--- src/rtl/mem_bus_arbiter_pkg.sv ---
// Shared definitions for the two-port memory bus arbiter: FSM state encodings,
// grant constants and the round-robin pick.
package mem_bus_arbiter_pkg;

  typedef enum logic [1:0] {
    ST_IDLE   = 2'd0,
    ST_ACCESS = 2'd1,
    ST_DONE   = 2'd2
  } arb_state_t;

  localparam logic GRANT_A = 1'b0;
  localparam logic GRANT_B = 1'b1;

  localparam int unsigned CNT_W = 4;

  // On contention the port that did not own the bus last time wins.
  function automatic logic pick_grant(input logic req_a, input logic req_b,
                                      input logic last);
    logic g;
    if (req_a && req_b) begin
      g = ~last;
    end else if (req_a) begin
      g = GRANT_A;
    end else begin
      g = GRANT_B;
    end
    return g;
  endfunction

endpackage

--- src/rtl/mem_bus_arbiter_path.sv ---
// Arbiter datapath: grant-selected request path towards memory and the
// grant-steered read-data/ack return path (unselected port reads zero).
module mem_bus_arbiter_path
  import mem_bus_arbiter_pkg::*;
#(
  parameter int unsigned ADDR_W = 16,
  parameter int unsigned DATA_W = 8
) (
  input  logic              grant,
  input  logic              cs,
  input  logic              done,
  input  logic              we_a,
  input  logic [ADDR_W-1:0] addr_a,
  input  logic [DATA_W-1:0] wdata_a,
  input  logic              we_b,
  input  logic [ADDR_W-1:0] addr_b,
  input  logic [DATA_W-1:0] wdata_b,
  input  logic [DATA_W-1:0] hold,
  output logic              mem_we,
  output logic [ADDR_W-1:0] mem_addr,
  output logic [DATA_W-1:0] mem_wdata,
  output logic              ack_a,
  output logic              ack_b,
  output logic [DATA_W-1:0] rdata_a,
  output logic [DATA_W-1:0] rdata_b
);

  // Request path: select the owning port's address, data and write enable.
  always_comb begin
    mem_addr  = addr_a;
    mem_wdata = wdata_a;
    mem_we    = 1'b0;
    if (grant == GRANT_B) begin
      mem_addr  = addr_b;
      mem_wdata = wdata_b;
      mem_we    = cs & we_b;
    end else begin
      mem_addr  = addr_a;
      mem_wdata = wdata_a;
      mem_we    = cs & we_a;
    end
  end

  // Return path: ack and held read data go only to the owner during DONE.
  always_comb begin
    ack_a   = 1'b0;
    ack_b   = 1'b0;
    rdata_a = {DATA_W{1'b0}};
    rdata_b = {DATA_W{1'b0}};
    if (done && (grant == GRANT_B)) begin
      ack_b   = 1'b1;
      rdata_b = hold;
    end else if (done) begin
      ack_a   = 1'b1;
      rdata_a = hold;
    end else begin
      ack_a   = 1'b0;
      ack_b   = 1'b0;
    end
  end

endmodule

--- src/rtl/mem_bus_arbiter.sv ---
// Two-requester round-robin arbiter for a shared memory bus with a fixed
// number of chip-select wait states and a one-cycle completion ack.
module mem_bus_arbiter
  import mem_bus_arbiter_pkg::*;
#(
  parameter int unsigned ADDR_W      = 16,
  parameter int unsigned DATA_W      = 8,
  parameter int unsigned WAIT_CYCLES = 2
) (
  input  logic              clk,
  input  logic              rst_n,
  input  logic              req_a,
  input  logic              we_a,
  input  logic [ADDR_W-1:0] addr_a,
  input  logic [DATA_W-1:0] wdata_a,
  output logic              ack_a,
  output logic [DATA_W-1:0] rdata_a,
  input  logic              req_b,
  input  logic              we_b,
  input  logic [ADDR_W-1:0] addr_b,
  input  logic [DATA_W-1:0] wdata_b,
  output logic              ack_b,
  output logic [DATA_W-1:0] rdata_b,
  output logic              mem_cs,
  output logic              mem_we,
  output logic [ADDR_W-1:0] mem_addr,
  output logic [DATA_W-1:0] mem_wdata,
  input  logic [DATA_W-1:0] mem_rdata,
  output logic              grant
);

  localparam logic [CNT_W-1:0] CNT_LOAD = CNT_W'(WAIT_CYCLES - 1);

  arb_state_t        state_r;
  logic              grant_r;
  logic              last_r;
  logic              cs_r;
  logic [CNT_W-1:0]  cnt_r;
  logic [DATA_W-1:0] hold_r;
  logic              done_s;

  // Arbitration FSM with wait-state counter and read-data capture.
  always_ff @(posedge clk or negedge rst_n) begin
    if (!rst_n) begin
      state_r <= ST_IDLE;
      grant_r <= GRANT_B;
      last_r  <= GRANT_B;
      cs_r    <= 1'b0;
      cnt_r   <= {CNT_W{1'b0}};
      hold_r  <= {DATA_W{1'b0}};
    end else begin
      case (state_r)
        ST_IDLE: begin
          if (req_a || req_b) begin
            grant_r <= pick_grant(req_a, req_b, last_r);
            cnt_r   <= CNT_LOAD;
            cs_r    <= 1'b1;
            state_r <= ST_ACCESS;
          end
        end
        ST_ACCESS: begin
          // Last wait cycle: memory data is valid, latch it and release cs.
          if (cnt_r == {CNT_W{1'b0}}) begin
            hold_r  <= mem_rdata;
            cs_r    <= 1'b0;
            state_r <= ST_DONE;
          end else begin
            cnt_r <= cnt_r - {{(CNT_W-1){1'b0}}, 1'b1};
          end
        end
        ST_DONE: begin
          last_r  <= grant_r;
          state_r <= ST_IDLE;
        end
        default: begin
          cs_r    <= 1'b0;
          state_r <= ST_IDLE;
        end
      endcase
    end
  end

  assign done_s = (state_r == ST_DONE);
  assign mem_cs = cs_r;
  assign grant  = grant_r;

  mem_bus_arbiter_path #(
    .ADDR_W (ADDR_W),
    .DATA_W (DATA_W)
  ) u_path (
    .grant     (grant_r),
    .cs        (cs_r),
    .done      (done_s),
    .we_a      (we_a),
    .addr_a    (addr_a),
    .wdata_a   (wdata_a),
    .we_b      (we_b),
    .addr_b    (addr_b),
    .wdata_b   (wdata_b),
    .hold      (hold_r),
    .mem_we    (mem_we),
    .mem_addr  (mem_addr),
    .mem_wdata (mem_wdata),
    .ack_a     (ack_a),
    .ack_b     (ack_b),
    .rdata_a   (rdata_a),
    .rdata_b   (rdata_b)
  );

endmodule
--- config.mk ---
export PLATFORM = asap7
export DESIGN_NAME = mem_bus_arbiter
export DESIGN_NICKNAME = d
export VERILOG_FILES = /design/src/rtl/mem_bus_arbiter_pkg.sv /design/src/rtl/mem_bus_arbiter_path.sv /design/src/rtl/mem_bus_arbiter.sv
export SDC_FILE = /design/constraint.sdc
export NUM_CORES = 1
export LEC_CHECK = 0
export BUFFER_PORTS_ARGS = -buffer_cell BUFx2_ASAP7_75t_R
export CORE_ASPECT_RATIO = 0.5
export CORE_MARGIN = 2
export CORE_UTILIZATION = 44
export CORNER = BC
export DETAILED_ROUTE_END_ITERATION = 7
export PLACE_DENSITY = 0.82
export SYNTH_ARGS = -nofsm -noshare
export SYNTH_HDL_FRONTEND = slang
export SYNTH_SLANG_ARGS = --single-unit
--- constraint.sdc ---
# times in ps, capacitances in fF
create_clock -name clk -period 170 [get_ports clk]
set_input_delay 8.5 -clock clk [delete_from_list [all_inputs] [get_ports clk]]
set_output_delay 8.5 -clock clk [all_outputs]
set_load 2 [all_outputs]
--- asap7_excerpts/config.mk ---
# Excerpt of asap7/config.mk
# A value set with ?= is a default, which the design's own settings replace.
export DONT_USE_CELLS          = *x1p*_ASAP7* *xp*_ASAP7*
export DONT_USE_CELLS          += SDF* ICG*
export IO_PLACER_H             ?= M4
export IO_PLACER_V             ?= M5
export MIN_ROUTING_LAYER       ?= M2
export MIN_CLK_ROUTING_LAYER   ?= M4
export MAX_ROUTING_LAYER       ?= M7
--- asap7_excerpts/tech.lef ---
# Excerpt of asap7/lef/asap7_tech_1x_201209.lef
LAYER M2
  TYPE ROUTING ;
  DIRECTION HORIZONTAL ;
  WIDTH 0.018 ;
  PITCH 0.045 0.036 ;
END M2
LAYER M3
  TYPE ROUTING ;
  DIRECTION VERTICAL ;
  PITCH 0.036 ;
  WIDTH 0.018 ;
END M3
LAYER M4
  TYPE ROUTING ;
  DIRECTION HORIZONTAL ;
  PITCH 0.048 ;
  WIDTH 0.024 ;
END M4
LAYER M5
  TYPE ROUTING ;
  DIRECTION VERTICAL ;
  PITCH 0.048 ;
  WIDTH 0.024 ;
END M5
LAYER M6
  TYPE ROUTING ;
  DIRECTION HORIZONTAL ;
  PITCH 0.064 ;
  WIDTH 0.032 ;
END M6
LAYER M7
  TYPE ROUTING ;
  DIRECTION VERTICAL ;
  PITCH 0.064 ;
  WIDTH 0.032 ;
  TYPE ROUTING ;
  DIRECTION VERTICAL ;
END M7
# Excerpt of asap7/lef/asap7sc7p5t_28_R_1x_220121a.lef
SITE asap7sc7p5t
  CLASS CORE ;
  SIZE 0.054 BY 0.270 ;
END asap7sc7p5t
--- asap7_excerpts/setRC.tcl ---
# Excerpt of asap7/setRC.tcl
# Resistance in kohm and capacitance in fF, per um of wire. Final timing uses extracted values instead.
set_layer_rc -layer M2 -resistance 4.62311E-02 -capacitance 1.84542E-01
set_layer_rc -layer M3 -resistance 3.63251E-02 -capacitance 1.53955E-01
set_layer_rc -layer M4 -resistance 2.03083E-02 -capacitance 1.89434E-01
set_layer_rc -layer M5 -resistance 1.93005E-02 -capacitance 1.71593E-01
set_layer_rc -layer M6 -resistance 1.18619E-02 -capacitance 1.76146E-01
set_layer_rc -layer M7 -resistance 1.25311E-02 -capacitance 1.47030E-01
set_wire_rc -signal -resistance 3.23151E-02 -capacitance 1.73323E-01
set_wire_rc -clock -resistance 5.13971E-02 -capacitance 1.44549E-01
--- asap7_excerpts/cells.lib ---
/* Parts of the Liberty data used for synthesis and timing (excerpt, values as in the source).
   Cells: for some kinds of gate, the type with the most total area after synthesis of run 1. It
   also covers part of the worst setup path after synthesis of run 1. Delay tables are given for
   some arcs of that path, cut to the rows and columns near its slews and loads. Where several
   tables fit an arc's edges, the slowest sets its delay; tables that set no delay on this path are
   left out. The other tables are samples, cut to their first index points. Units and nominal
   conditions, the same in each file, are given once. Other cells, attributes and tables are
   omitted. */
/* asap7/lib/NLDM/asap7sc7p5t_AO_RVT_FF_nldm_211120.lib.gz */
library (asap7sc7p5t_AO_RVT_FF_nldm_211120) {
  delay_model : table_lookup;
  capacitive_load_unit (1,ff);
  leakage_power_unit : "1pW";
  time_unit : "1ps";
  voltage_unit : "1V";
  nom_temperature : 0;
  nom_voltage : 0.77;
  operating_conditions (PVT_0P77V_0C) {
    process : 1;
    temperature : 0;
    voltage : 0.77;
  }
  cell (AO21x1_ASAP7_75t_R) {
    area : 0.08748;
    leakage_power () {
      value : 82.0151;
    }
    pin (Y) {
      direction : output;
      function : "(A1 * A2) + (B)";
    }
    pin (A1) {
      direction : input;
      capacitance : 0.620008;
    }
    pin (A2) {
      direction : input;
      capacitance : 0.634173;
    }
    pin (B) {
      direction : input;
      capacitance : 0.634463;
    }
  }
}
/* asap7/lib/NLDM/asap7sc7p5t_INVBUF_RVT_FF_nldm_220122.lib.gz */
library (asap7sc7p5t_INVBUF_RVT_FF_nldm_211120) {
  lu_table_template (delay_template_7x7_x1) {
    variable_1 : input_net_transition;
    variable_2 : total_output_net_capacitance;
  }
  cell (INVx2_ASAP7_75t_R) {
    area : 0.05832;
    pin (Y) {
      direction : output;
      function : "!A";
      timing () {
        related_pin : "A";
        timing_sense : negative_unate;
        timing_type : combinational;
        cell_rise (delay_template_7x7_x1) {
          index_1 ("10, 20, 40");
          index_2 ("1.44, 2.88");
          values ( \
            "6.27745, 8.52927", \
            "8.25895, 11.2629", \
            "10.978, 14.9511" \
          );
        }
      }
    }
    pin (A) {
      direction : input;
      capacitance : 1.32045;
    }
  }
}
/* asap7/lib/NLDM/asap7sc7p5t_OA_RVT_FF_nldm_211120.lib.gz */
library (asap7sc7p5t_OA_RVT_FF_nldm_211120) {
  lu_table_template (delay_template_7x7_x1) {
    variable_1 : input_net_transition;
    variable_2 : total_output_net_capacitance;
  }
  cell (OA211x2_ASAP7_75t_R) {
    area : 0.11664;
    pin (Y) {
      direction : output;
      function : "(A1 * B * C) + (A2 * B * C)";
      timing () {
        related_pin : "B";
        timing_sense : positive_unate;
        timing_type : combinational;
        when : "(A1 * A2 * C)";
        cell_fall (delay_template_7x7_x1) {
          index_1 ("10, 20, 40, 80");
          index_2 ("1.44, 2.88, 5.76");
          values ( \
            "27.1545, 30.0301, 34.6137", \
            "30.2822, 33.1619, 37.7473", \
            "37.2423, 40.0897, 44.6696", \
            "48.6831, 51.7503, 56.5542" \
          );
        }
      }
    }
    pin (A1) {
      direction : input;
      capacitance : 0.541166;
    }
    pin (A2) {
      direction : input;
      capacitance : 0.570419;
    }
    pin (B) {
      direction : input;
      capacitance : 0.437017;
    }
    pin (C) {
      direction : input;
      capacitance : 0.447261;
    }
  }
}
/* asap7/lib/NLDM/asap7sc7p5t_SIMPLE_RVT_FF_nldm_211120.lib.gz */
library (asap7sc7p5t_SIMPLE_RVT_FF_nldm_250407) {
  lu_table_template (delay_template_7x7) {
    variable_1 : input_net_transition;
    variable_2 : total_output_net_capacitance;
  }
  cell (AND2x2_ASAP7_75t_R) {
    area : 0.08748;
    cell_leakage_power : 91.3895;
    leakage_power () {
      value : 91.3895;
    }
    pin (Y) {
      direction : output;
      function : "(A * B)";
    }
    pin (A) {
      direction : input;
      capacitance : 0.565527;
    }
    pin (B) {
      direction : input;
      capacitance : 0.577011;
    }
  }
  cell (AND3x2_ASAP7_75t_R) {
    area : 0.10206;
    pin (Y) {
      direction : output;
      function : "(A * B * C)";
      timing () {
        related_pin : "B";
        timing_sense : positive_unate;
        timing_type : combinational;
        cell_rise (delay_template_7x7) {
          index_1 ("10, 20");
          index_2 ("1.44, 2.88");
          values ( \
            "21.4611, 24.3906", \
            "23.4622, 26.3911" \
          );
        }
      }
    }
    pin (A) {
      direction : input;
      capacitance : 0.654126;
    }
    pin (B) {
      direction : input;
      capacitance : 0.612335;
    }
    pin (C) {
      direction : input;
      capacitance : 0.645518;
    }
  }
}
/* asap7/lib/NLDM/asap7sc7p5t_SEQ_RVT_FF_nldm_220123.lib */
library (asap7sc7p5t_SEQ_RVT_FF_nldm_220123) {
  lu_table_template (delay_template_7x7) {
    variable_1 : input_net_transition;
    variable_2 : total_output_net_capacitance;
  }
  power_lut_template (passive_power_template_7x1) {
    variable_1 : input_transition_time;
  }
  cell (DFFASRHQNx1_ASAP7_75t_R) {
    area : 0.37908;
    leakage_power () {
      value : 190.671;
    }
    pin (QN) {
      direction : output;
      function : "IQN";
      timing () {
        related_pin : "CLK";
        timing_sense : non_unate;
        timing_type : rising_edge;
        cell_fall (delay_template_7x7) {
          index_1 ("5, 10");
          index_2 ("1.44, 2.88, 5.76, 11.52");
          values ( \
            "40.4407, 46.7566, 56.3899, 71.9257", \
            "41.9779, 48.2945, 57.9249, 73.4601" \
          );
        }
      }
    }
    pin (CLK) {
      direction : input;
      capacitance : 0.503152;
      internal_power () {
        when : "(!D * !RESETN * !SETN * !QN)";
        rise_power (passive_power_template_7x1) {
          index_1 ("5, 10, 20");
          values ( \
            "0.3345, 0.32966, 0.324972" \
          );
        }
      }
    }
    pin (D) {
      direction : input;
      capacitance : 0.623429;
    }
    pin (RESETN) {
      direction : input;
      capacitance : 0.802909;
    }
    pin (SETN) {
      direction : input;
      capacitance : 1.16446;
    }
    ff (IQN,IQNN) {
      clear : "!SETN";
      clocked_on : "CLK";
      next_state : "!D";
      preset : "!RESETN";
    }
  }
}
## Use of the excerpt's cells after synthesis of run 1

Instances and area:

| cell type | number | area of all instances (um2) |
|---|---|---|
| DFFASRHQNx1 | 17 | 6.444 |
| AND2x2 | 36 | 3.149 |
| AO21x1 | 27 | 2.362 |
| OA211x2 | 2 | 0.233 |
| INVx2 | 3 | 0.175 |
| AND3x2 | 1 | 0.102 |
| types not in the excerpt (23) | 79 | 7.669 |
| total | 165 | 20.135 |

## Slew, load and delay along the worst setup path after synthesis of run 1

OpenSTA, ideal clock, no wires.

| launch | value |
|---|---|
| kind | register to register |
| clock arrival at the launching flip-flop | 0.0 ps |

Arc by arc:

| cell type | pins | transitions | input transition (ps) | output load (fF) | cell delay (ps) |
|---|---|---|---|---|---|
| DFFASRHQNx1 | CLK to QN | rise to fall | 0.0 | 4.63 | 51.1 |
| OA211x2 | B to Y | fall to fall | 35.1 | 4.43 | 40.9 |
| INVx2 | A to Y | fall to rise | 18.6 | 2.79 | 10.7 |
| AND3x2 | B to Y | rise to rise | 12.9 | 0.62 | 20.4 |

| at the end point | value |
|---|---|
| arrival time | 123.0 ps |
| required time | 155.2 ps |
| path slack | 32.2 ps |

==> run_results.csv, run 1 <==
group,metric,value,unit
floorplanning,pin_count,107,
cts,numCtsBuffers,3,
placement,portBuffers,106,
logic_synthesis,ys_ff_latch,17,
drt,drt_iter0_drc,21,
layout,fin_nets,365,
drt,vias_per_cell,6.18,
sta,relSlewSlack,80.3,%
layout,fin_util,71.6,%
critical_path,worstPathCellList,"BUFx3 -> BUFx6f -> AND2x4 -> AO21x1 -> AND2x2 -> BUFx3",
layout,fillers,230,
critical_path,required,162,ps
critical_path,cp_max_fo,6,
logic_synthesis,synthCells,165,
floorplanning,chipWidth,13.6,um
sta,fin_crit,174,ps
placement,gp_congestion,0.540,
cts,insertion_delay,33,ps
critical_path,crit_top_cell,"BUFx3",
logic_synthesis,ys_warn_count,1,
global_routing,grt_start_max_net_pins,21,
sta,worst_pin_slew,63.1,ps
critical_path,slowest_delay,45,ps
layout,area_delta_synth_final,55.0,%
sta,fmax,5730,MHz
global_routing,m4_usage,2.36,%
drt,firstDrtPassIters,2,
global_routing,grt_busiest_layer,"M3",
placement,dpl.hpwl,574,um
sta,tns,-30.2,ps
layout,num_antenna_cells,0,
global_routing,use_m3,13.5,%
min_path,min_path_type,"in2reg",
sta,fin_worst_skew,3.34,ps
placement,dp_cells,313,
critical_path,reg2reg_to,"hold_r[0]",
floorplanning,start_util,46.2,%
layout,instances_no_fill,336,
cts,clkTransAtPathRegs,21,ps
sta,rsz0062_at_grt,"true",
critical_path,r2r_slack,6,ps
status,status,"complete, but fails checks",
global_routing,grt-ovfl-total,0,
critical_path,slowest_stage,"DFFASRHQNx1",
logic_synthesis,avgSynthCellArea,0.122,um^2
drt,vias,2077,
critical_path,path_delay_family,"buffers and inverters",
critical_path,worstSetupPathDepth,6,
critical_path,critPathCapture,"mem_we",
floorplanning,die_y,8.78,um
critical_path,startpoint,"grant",
global_routing,grt_first_pass_wirelength,1020,um
logic_synthesis,synth_area,20.1,um^2
power_and_ir_drop,p_leak,18.6,nW
global_routing,grt_pass1_vias,1952,
drt,postRouteAntennaNets,0,
critical_path,reg2reg_depth,3,
power_and_ir_drop,total_power,1.44,mW
global_routing,use_m2,12.6,%
sta,fin_crit_sh,103,%
drt,drc_errors,0,
drt,wire_per_inst,2.05,um
sta,hold_viol,0,
critical_path,crit_type,"reg2out",
sta,layout_setup_ws,-4.50,ps
job,max_cap_violations,0,
floorplanning,dieArea,119,um^2
cts,htree_num_levels,1,
critical_path,cp.arrival,166,ps
cts,root_buffer,"BUFx2",
cts,clockBufferDepth,2,
floorplanning,placementRows,17,
floorplanning,coreArea,43.6,um^2
cts,cts_tree,"built",
sta,drv_slew,0,
status,failed_checks,"negative setup slack",
drt,wl,690,um
critical_path,worst_setup_path_end_kind,"output port",
sta,hold_slack,2.00,ps
layout,layout-drive-gt1-share,65.2,%
critical_path,crit_buf_inv,3,
critical_path,timing.rr.start,"cnt_r[0]",
logic_synthesis,seq_area_frac_synth,32.0,%
power_and_ir_drop,powerDensity,46100,nW/um^2
logic_synthesis,synthDistinctLibCells,29,
critical_path,start_kind,"flop",
global_routing,grt_usage,6.65,%
power_and_ir_drop,ir_drop,12.5,mV
cts,clock-sinks,17,
sta,setup_viol,24,
-- synth_stat cells --
master | instances | area share (%)
BUFx3 | 4 | 1.7
AND4x2 | 1 | 0.58
AND3x4 | 1 | 1.0
AO21x1 | 27 | 12
OA211x2 | 2 | 1.2
OR3x1 | 2 | 0.87
AND5x1 | 9 | 5.2
AO211x2 | 1 | 1.2
OR3x4 | 1 | 0.65
TIEHIx1 | 1 | 0.22
AO21x2 | 8 | 4.1
NAND3x2 | 1 | 1.4
AND2x2 | 36 | 16
OR4x1 | 2 | 1.0
INVx3 | 1 | 0.36
DFFASRHQNx1 | 17 | 32
INVx1 | 14 | 3.0
AND3x2 | 1 | 0.51
INVx2 | 3 | 0.87
AOI21x1 | 1 | 0.58
AOI22x1 | 1 | 0.72
NAND2x1 | 4 | 1.7
NAND3x1 | 1 | 0.80
OR4x2 | 1 | 0.58
BUFx6f | 6 | 4.3
NOR2x1 | 11 | 4.8
OA21x2 | 1 | 0.51
AND3x1 | 2 | 0.87
BUFx2 | 5 | 1.8
-- final cells by class --
cell class | count | area (um^2) | share of cell area, %
Multi-Input combinational cell | 115 | 11.5 | 36.8
Timing Repair Buffer | 131 | 10.2 | 32.6
Sequential cell | 17 | 6.44 | 20.6
Tap cell | 34 | 0.991 | 3.18
Inverter | 18 | 0.904 | 2.90
Tie cell | 17 | 0.744 | 2.38
Clock buffer | 4 | 0.452 | 1.45
-- registers in the layout (all words and copies together), names as in the netlist --
name,count
last_r,1
grant,1
mem_cs,1
cnt_r,4
state_r,2
hold_r,8
-- worst register-to-register path: cells and delay by family, from the launching register on --
kind / cells / stage delay (ps)
DFF: 1 / 67
AOI/OAI and AO/OA: 1 / 24
and+or+nand+nor: 2 / 60
-- layout by cell type (no fill, tap or decap) --
cell type and count:
INVx3 1, OR3x2 2, AND2x2 35, NAND3x2 1
DFFASRHQNx1 17, TIEHIx1 17, OR3x1 1, AO21x2 8
INVx1 13, AO211x2 1, BUFx12 1, NOR2x1 11
AND4x2 1, OA211x2 2, BUFx6f 3, AND3x1 1
BUFx4f 1, OR4x1 2, OR3x4 1, NAND2x1 4
AND5x1 9, BUFx2 104, OR4x2 1, OA21x2 1
AND3x2 1, NAND3x1 1, INVx4 1, AOI22x1 1
BUFx3 26, AO21x1 27, AND3x4 2, AOI21x1 1
INVx2 3, AND2x4 1
-- report_power, final --
part           internal, mW  total (mW)  leakage, nW  switching, mW
Clock                0.0635       0.112        0.359         0.0486
Sequential            0.239       0.311         1.93         0.0717
Combinational         0.552        1.02         16.3          0.465
Total                 0.854        1.44         18.6          0.585
-- cells by family (layout without fill, tap and decap cells) --
group           count (synthesis)  in the layout  synth area share, %
other cells                     1             17                0.217
simple gates                   73             74                 35.7
flops                          17             17                 32.0
compound gates                 41             41                 19.9
buf+inv                        33            153                 12.2
-- per-stage QoR --
stage,setup WS (ps),area (um^2)
final,-4.50,31.2
after floorplan,32.2,20.8
after detailed placement,12.7,28.6
after CTS,-3.84,30.6
after global routing,-8.30,31.2
after global placement,13.7,28.6
-- worst min-delay path by stage --
stage,startpoint,endpoint,slack [ps],cells after the start
finish,mem_rdata[1],hold_r[1],2,3
global route,mem_rdata[1],hold_r[1],1,3
global placement,rst_n,hold_r[2],15,1
CTS,mem_rdata[5],hold_r[5],0.9,3
detailed placement,rst_n,hold_r[2],16,1
floorplan,rst_n,grant,-17,0
-- timing repair --
action	in CTS	in global routing
pin swaps	2	3
hold buffers	3	2
endpoints found under the hold margin	18	2
resized for setup	15	12
gates cloned	2	2
setup buffers	9	1
setup endpoints to repair	44	42
-- routing by layer --
| metal | share of wire (%) | up-vias | wire, um |
|---|---|---|---|
| M2 | 30 | 1017 | 207 |
| M4 | 14 | 65 | 98 |
| M6 | 0 | 0 | 0 |
| M1 | - | 807 | - |
| M3 | 46 | 186 | 314 |
| M5 | 10 | 2 | 70 |
| M7 | 0 | - | 0 |
No activity file was read; power rests on OpenSTA's default activity.
==> inputs of run 2 (changes only) <==
- CORE_UTILIZATION: 44 -> 25
- PLACE_DENSITY: 0.82 -> 0.53
- REMOVE_ABC_BUFFERS: default -> 1
==> run_results.csv, run 2 (synthesis results as in run 1) <==
group,metric,value,unit
status,status,"complete, but fails checks",
status,failed_checks,"negative setup slack",
critical_path,crit_buf_inv,3,
layout,fillers,401,
power_and_ir_drop,p_sw,0.606,mW
floorplanning,placementRows,22,
sta,hold_slack,1.53,ps
layout,fin_area,33.3,um^2
placement,gp_congestion,0.516,
sta,hold_viol,0,
power_and_ir_drop,p_leak,20.8,nW
cts,root_buffer,"BUFx4",
critical_path,start_kind,"flop",
layout,fin_nets,371,
power_and_ir_drop,power_frac_clock,8.7,%
critical_path,reg2reg_depth,5,
drt,vias_per_cell,6.01,
placement,dpl.hpwl,579,um
sta,fmax,5560,MHz
drt,drc_errors,0,
sta,fin_worst_skew,2.24,ps
floorplanning,chipWidth,16.7,um
drt,wl,738,um
critical_path,worst_setup_path_end_kind,"output port",
floorplanning,coreArea,75.1,um^2
sta,setup_viol,39,
cts,insertion_delay,38,ps
sta,rsz0062_at_grt,"true",
global_routing,grt_pass1_vias,2008,
power_and_ir_drop,p_seq_share,21.1,%
drt,wire_per_inst,2.10,um
drt,firstDrtPassIters,4,
layout,num_antenna_cells,0,
critical_path,cp.arrival,171,ps
cts,clock-sinks,17,
layout,largest_reg_flops,8,
layout,layout_common_cells,"98 x BUFx2, 27 x AND2x2, 27 x AO21x1",
global_routing,grt_usage,4.89,%
floorplanning,die_y,10.3,um
placement,place_ws,13.9,ps
placement,portBuffers,106,
cts,htree_num_levels,1,
power_and_ir_drop,power_frac_comb,70.1,%
critical_path,worstPathCellList,"BUFx6f -> BUFx6f -> AND2x4 -> AO21x1 -> AND2x2 -> BUFx3",
critical_path,path_delay_family,"flip-flops",
job,max_cap_violations,0,
layout,top_register,"hold_r",
sta,worst_pin_slew,64.1,ps
critical_path,reg2reg_to,"hold_r[6]",
sta,relSlewSlack,80.0,%
global_routing,grt_start_max_net_pins,18,
layout,area_delta_synth_final,65.3,%
critical_path,cp_max_fo,5,
placement,place_area,29.0,um^2
critical_path,slowest_stage,"DFFASRHQNx1",
floorplanning,pin_count,107,
drt,postRouteAntennaNets,0,
min_path,min_from,"req_a",
critical_path,worstSetupPathDepth,6,
critical_path,r2r_slack,2,ps
floorplanning,start_util,26.8,%
critical_path,slowest_delay,47,ps
min_path,min_to,"grant",
power_and_ir_drop,p_sw_share,40.4,%
layout,mostFrequentLayoutCell,"BUFx2",
critical_path,crit_top_cell,"BUFx6f",
sta,layout_setup_ws,-9.88,ps
cts,clockBufferDepth,2,
sta,fin_crit_sh,106,%
cts,numCtsBuffers,3,
global_routing,grt-ovfl-total,0,
power_and_ir_drop,powerDensity,45100,nW/um^2
drt,drt_iter0_drc,22,
critical_path,required,162,ps
sta,drv_slew,0,
min_path,hold_depth,4,
power_and_ir_drop,p_int,0.894,mW
layout,reg_top3,"hold_r: 8 flops, cnt_r: 4 flops, state_r: 2 flops",
sta,fin_crit,180,ps
min_path,min_path_type,"in2reg",
layout,layout-drive-gt1-share,66.2,%
cts,clkTransAtPathRegs,15,ps
drt,vias,2114,
floorplanning,dieArea,173,um^2
critical_path,crit_type,"reg2out",
global_routing,grt_first_pass_wirelength,1100,um
power_and_ir_drop,ir_drop,8.89,mV
critical_path,timing.rr.start,"state_r[1]",
cts,cts_tree,"built",
[run 2: cell types whose count changed in the layout (fill, tap and decap cells not counted), moves of 3 or more]
cell and delta:
AND2x2 -8, AND2x4 +8, BUFx2 -6, BUFx4 +3
BUFx6f +10
[run 2: routing by layer]
metal / track usage, % / vias to the layer above / wire, um
M6: 0 / 0 / 0
M4: 2.06 / 65 / 92
M5: 2.98 / 0 / 70
M7: 0 / - / 0
M2: 9.71 / 1055 / 241
M3: 9.25 / 173 / 333
M1: - / 821 / -
[run 2: what timing repair did]
item,4_1_cts,5_1_grt
setup buffers,7,1
hold buffers,12,0
resized for setup,22,38
pin swaps,5,13
endpoints found under the setup margin,40,42
hold endpoints to repair,26,0
cloned,2,2
[run 2: worst max path at each step]
stage,start,to,slack (ps)
finish,grant,mem_we,-10
global route,grant,mem_we,-14
CTS,grant,mem_we,-9
detailed placement,state_r[0],cnt_r[3],14
global placement,state_r[0],cnt_r[3],14
floorplan,grant,mem_we,-15
[run 2: power groups by stage]
stage | registers, mW | logic, mW | clock network (mW)
floorplan | 0.351 | 0.581 | 0
detailed placement | 0.333 | 0.883 | 0
CTS | 0.313 | 1.01 | 0.134
global route | 0.323 | 1.10 | 0.138
global placement | 0.331 | 0.880 | 0
finish | 0.317 | 1.05 | 0.131
[run 2: metrics by stage]
step / setup TNS (ps) / instances / utilization (%) / total power, mW
CTS: -182 / 349 / 42.3 / 1.45
detailed placement: 0 / 324 / 38.6 / 1.22
global placement: 0 / 324 / 38.6 / 1.21
floorplan: -93.7 / 166 / - / 0.932
finish: -166 / 352 / 44.3 / 1.50
global route: -364 / 352 / 44.3 / 1.56
[run 2: cell type report]
type / instances / area (um^2) / share of cell area [%]
multi-input combinational: 116 / 12.2 / 36.6
timing repair buffer: 136 / 11.2 / 33.7
sequential: 17 / 6.44 / 19.4
tap: 44 / 1.28 / 3.85
inverter: 18 / 0.875 / 2.63
tie: 17 / 0.744 / 2.23
clock buffer: 4 / 0.539 / 1.62
[run 2: worst register-to-register path, stage by stage (launching register included)]
cell and delay [ps]:
DFFASRHQNx1 54, INVx2 14, BUFx3 15, BUFx3 15, OR4x2 40, AO21x2 26
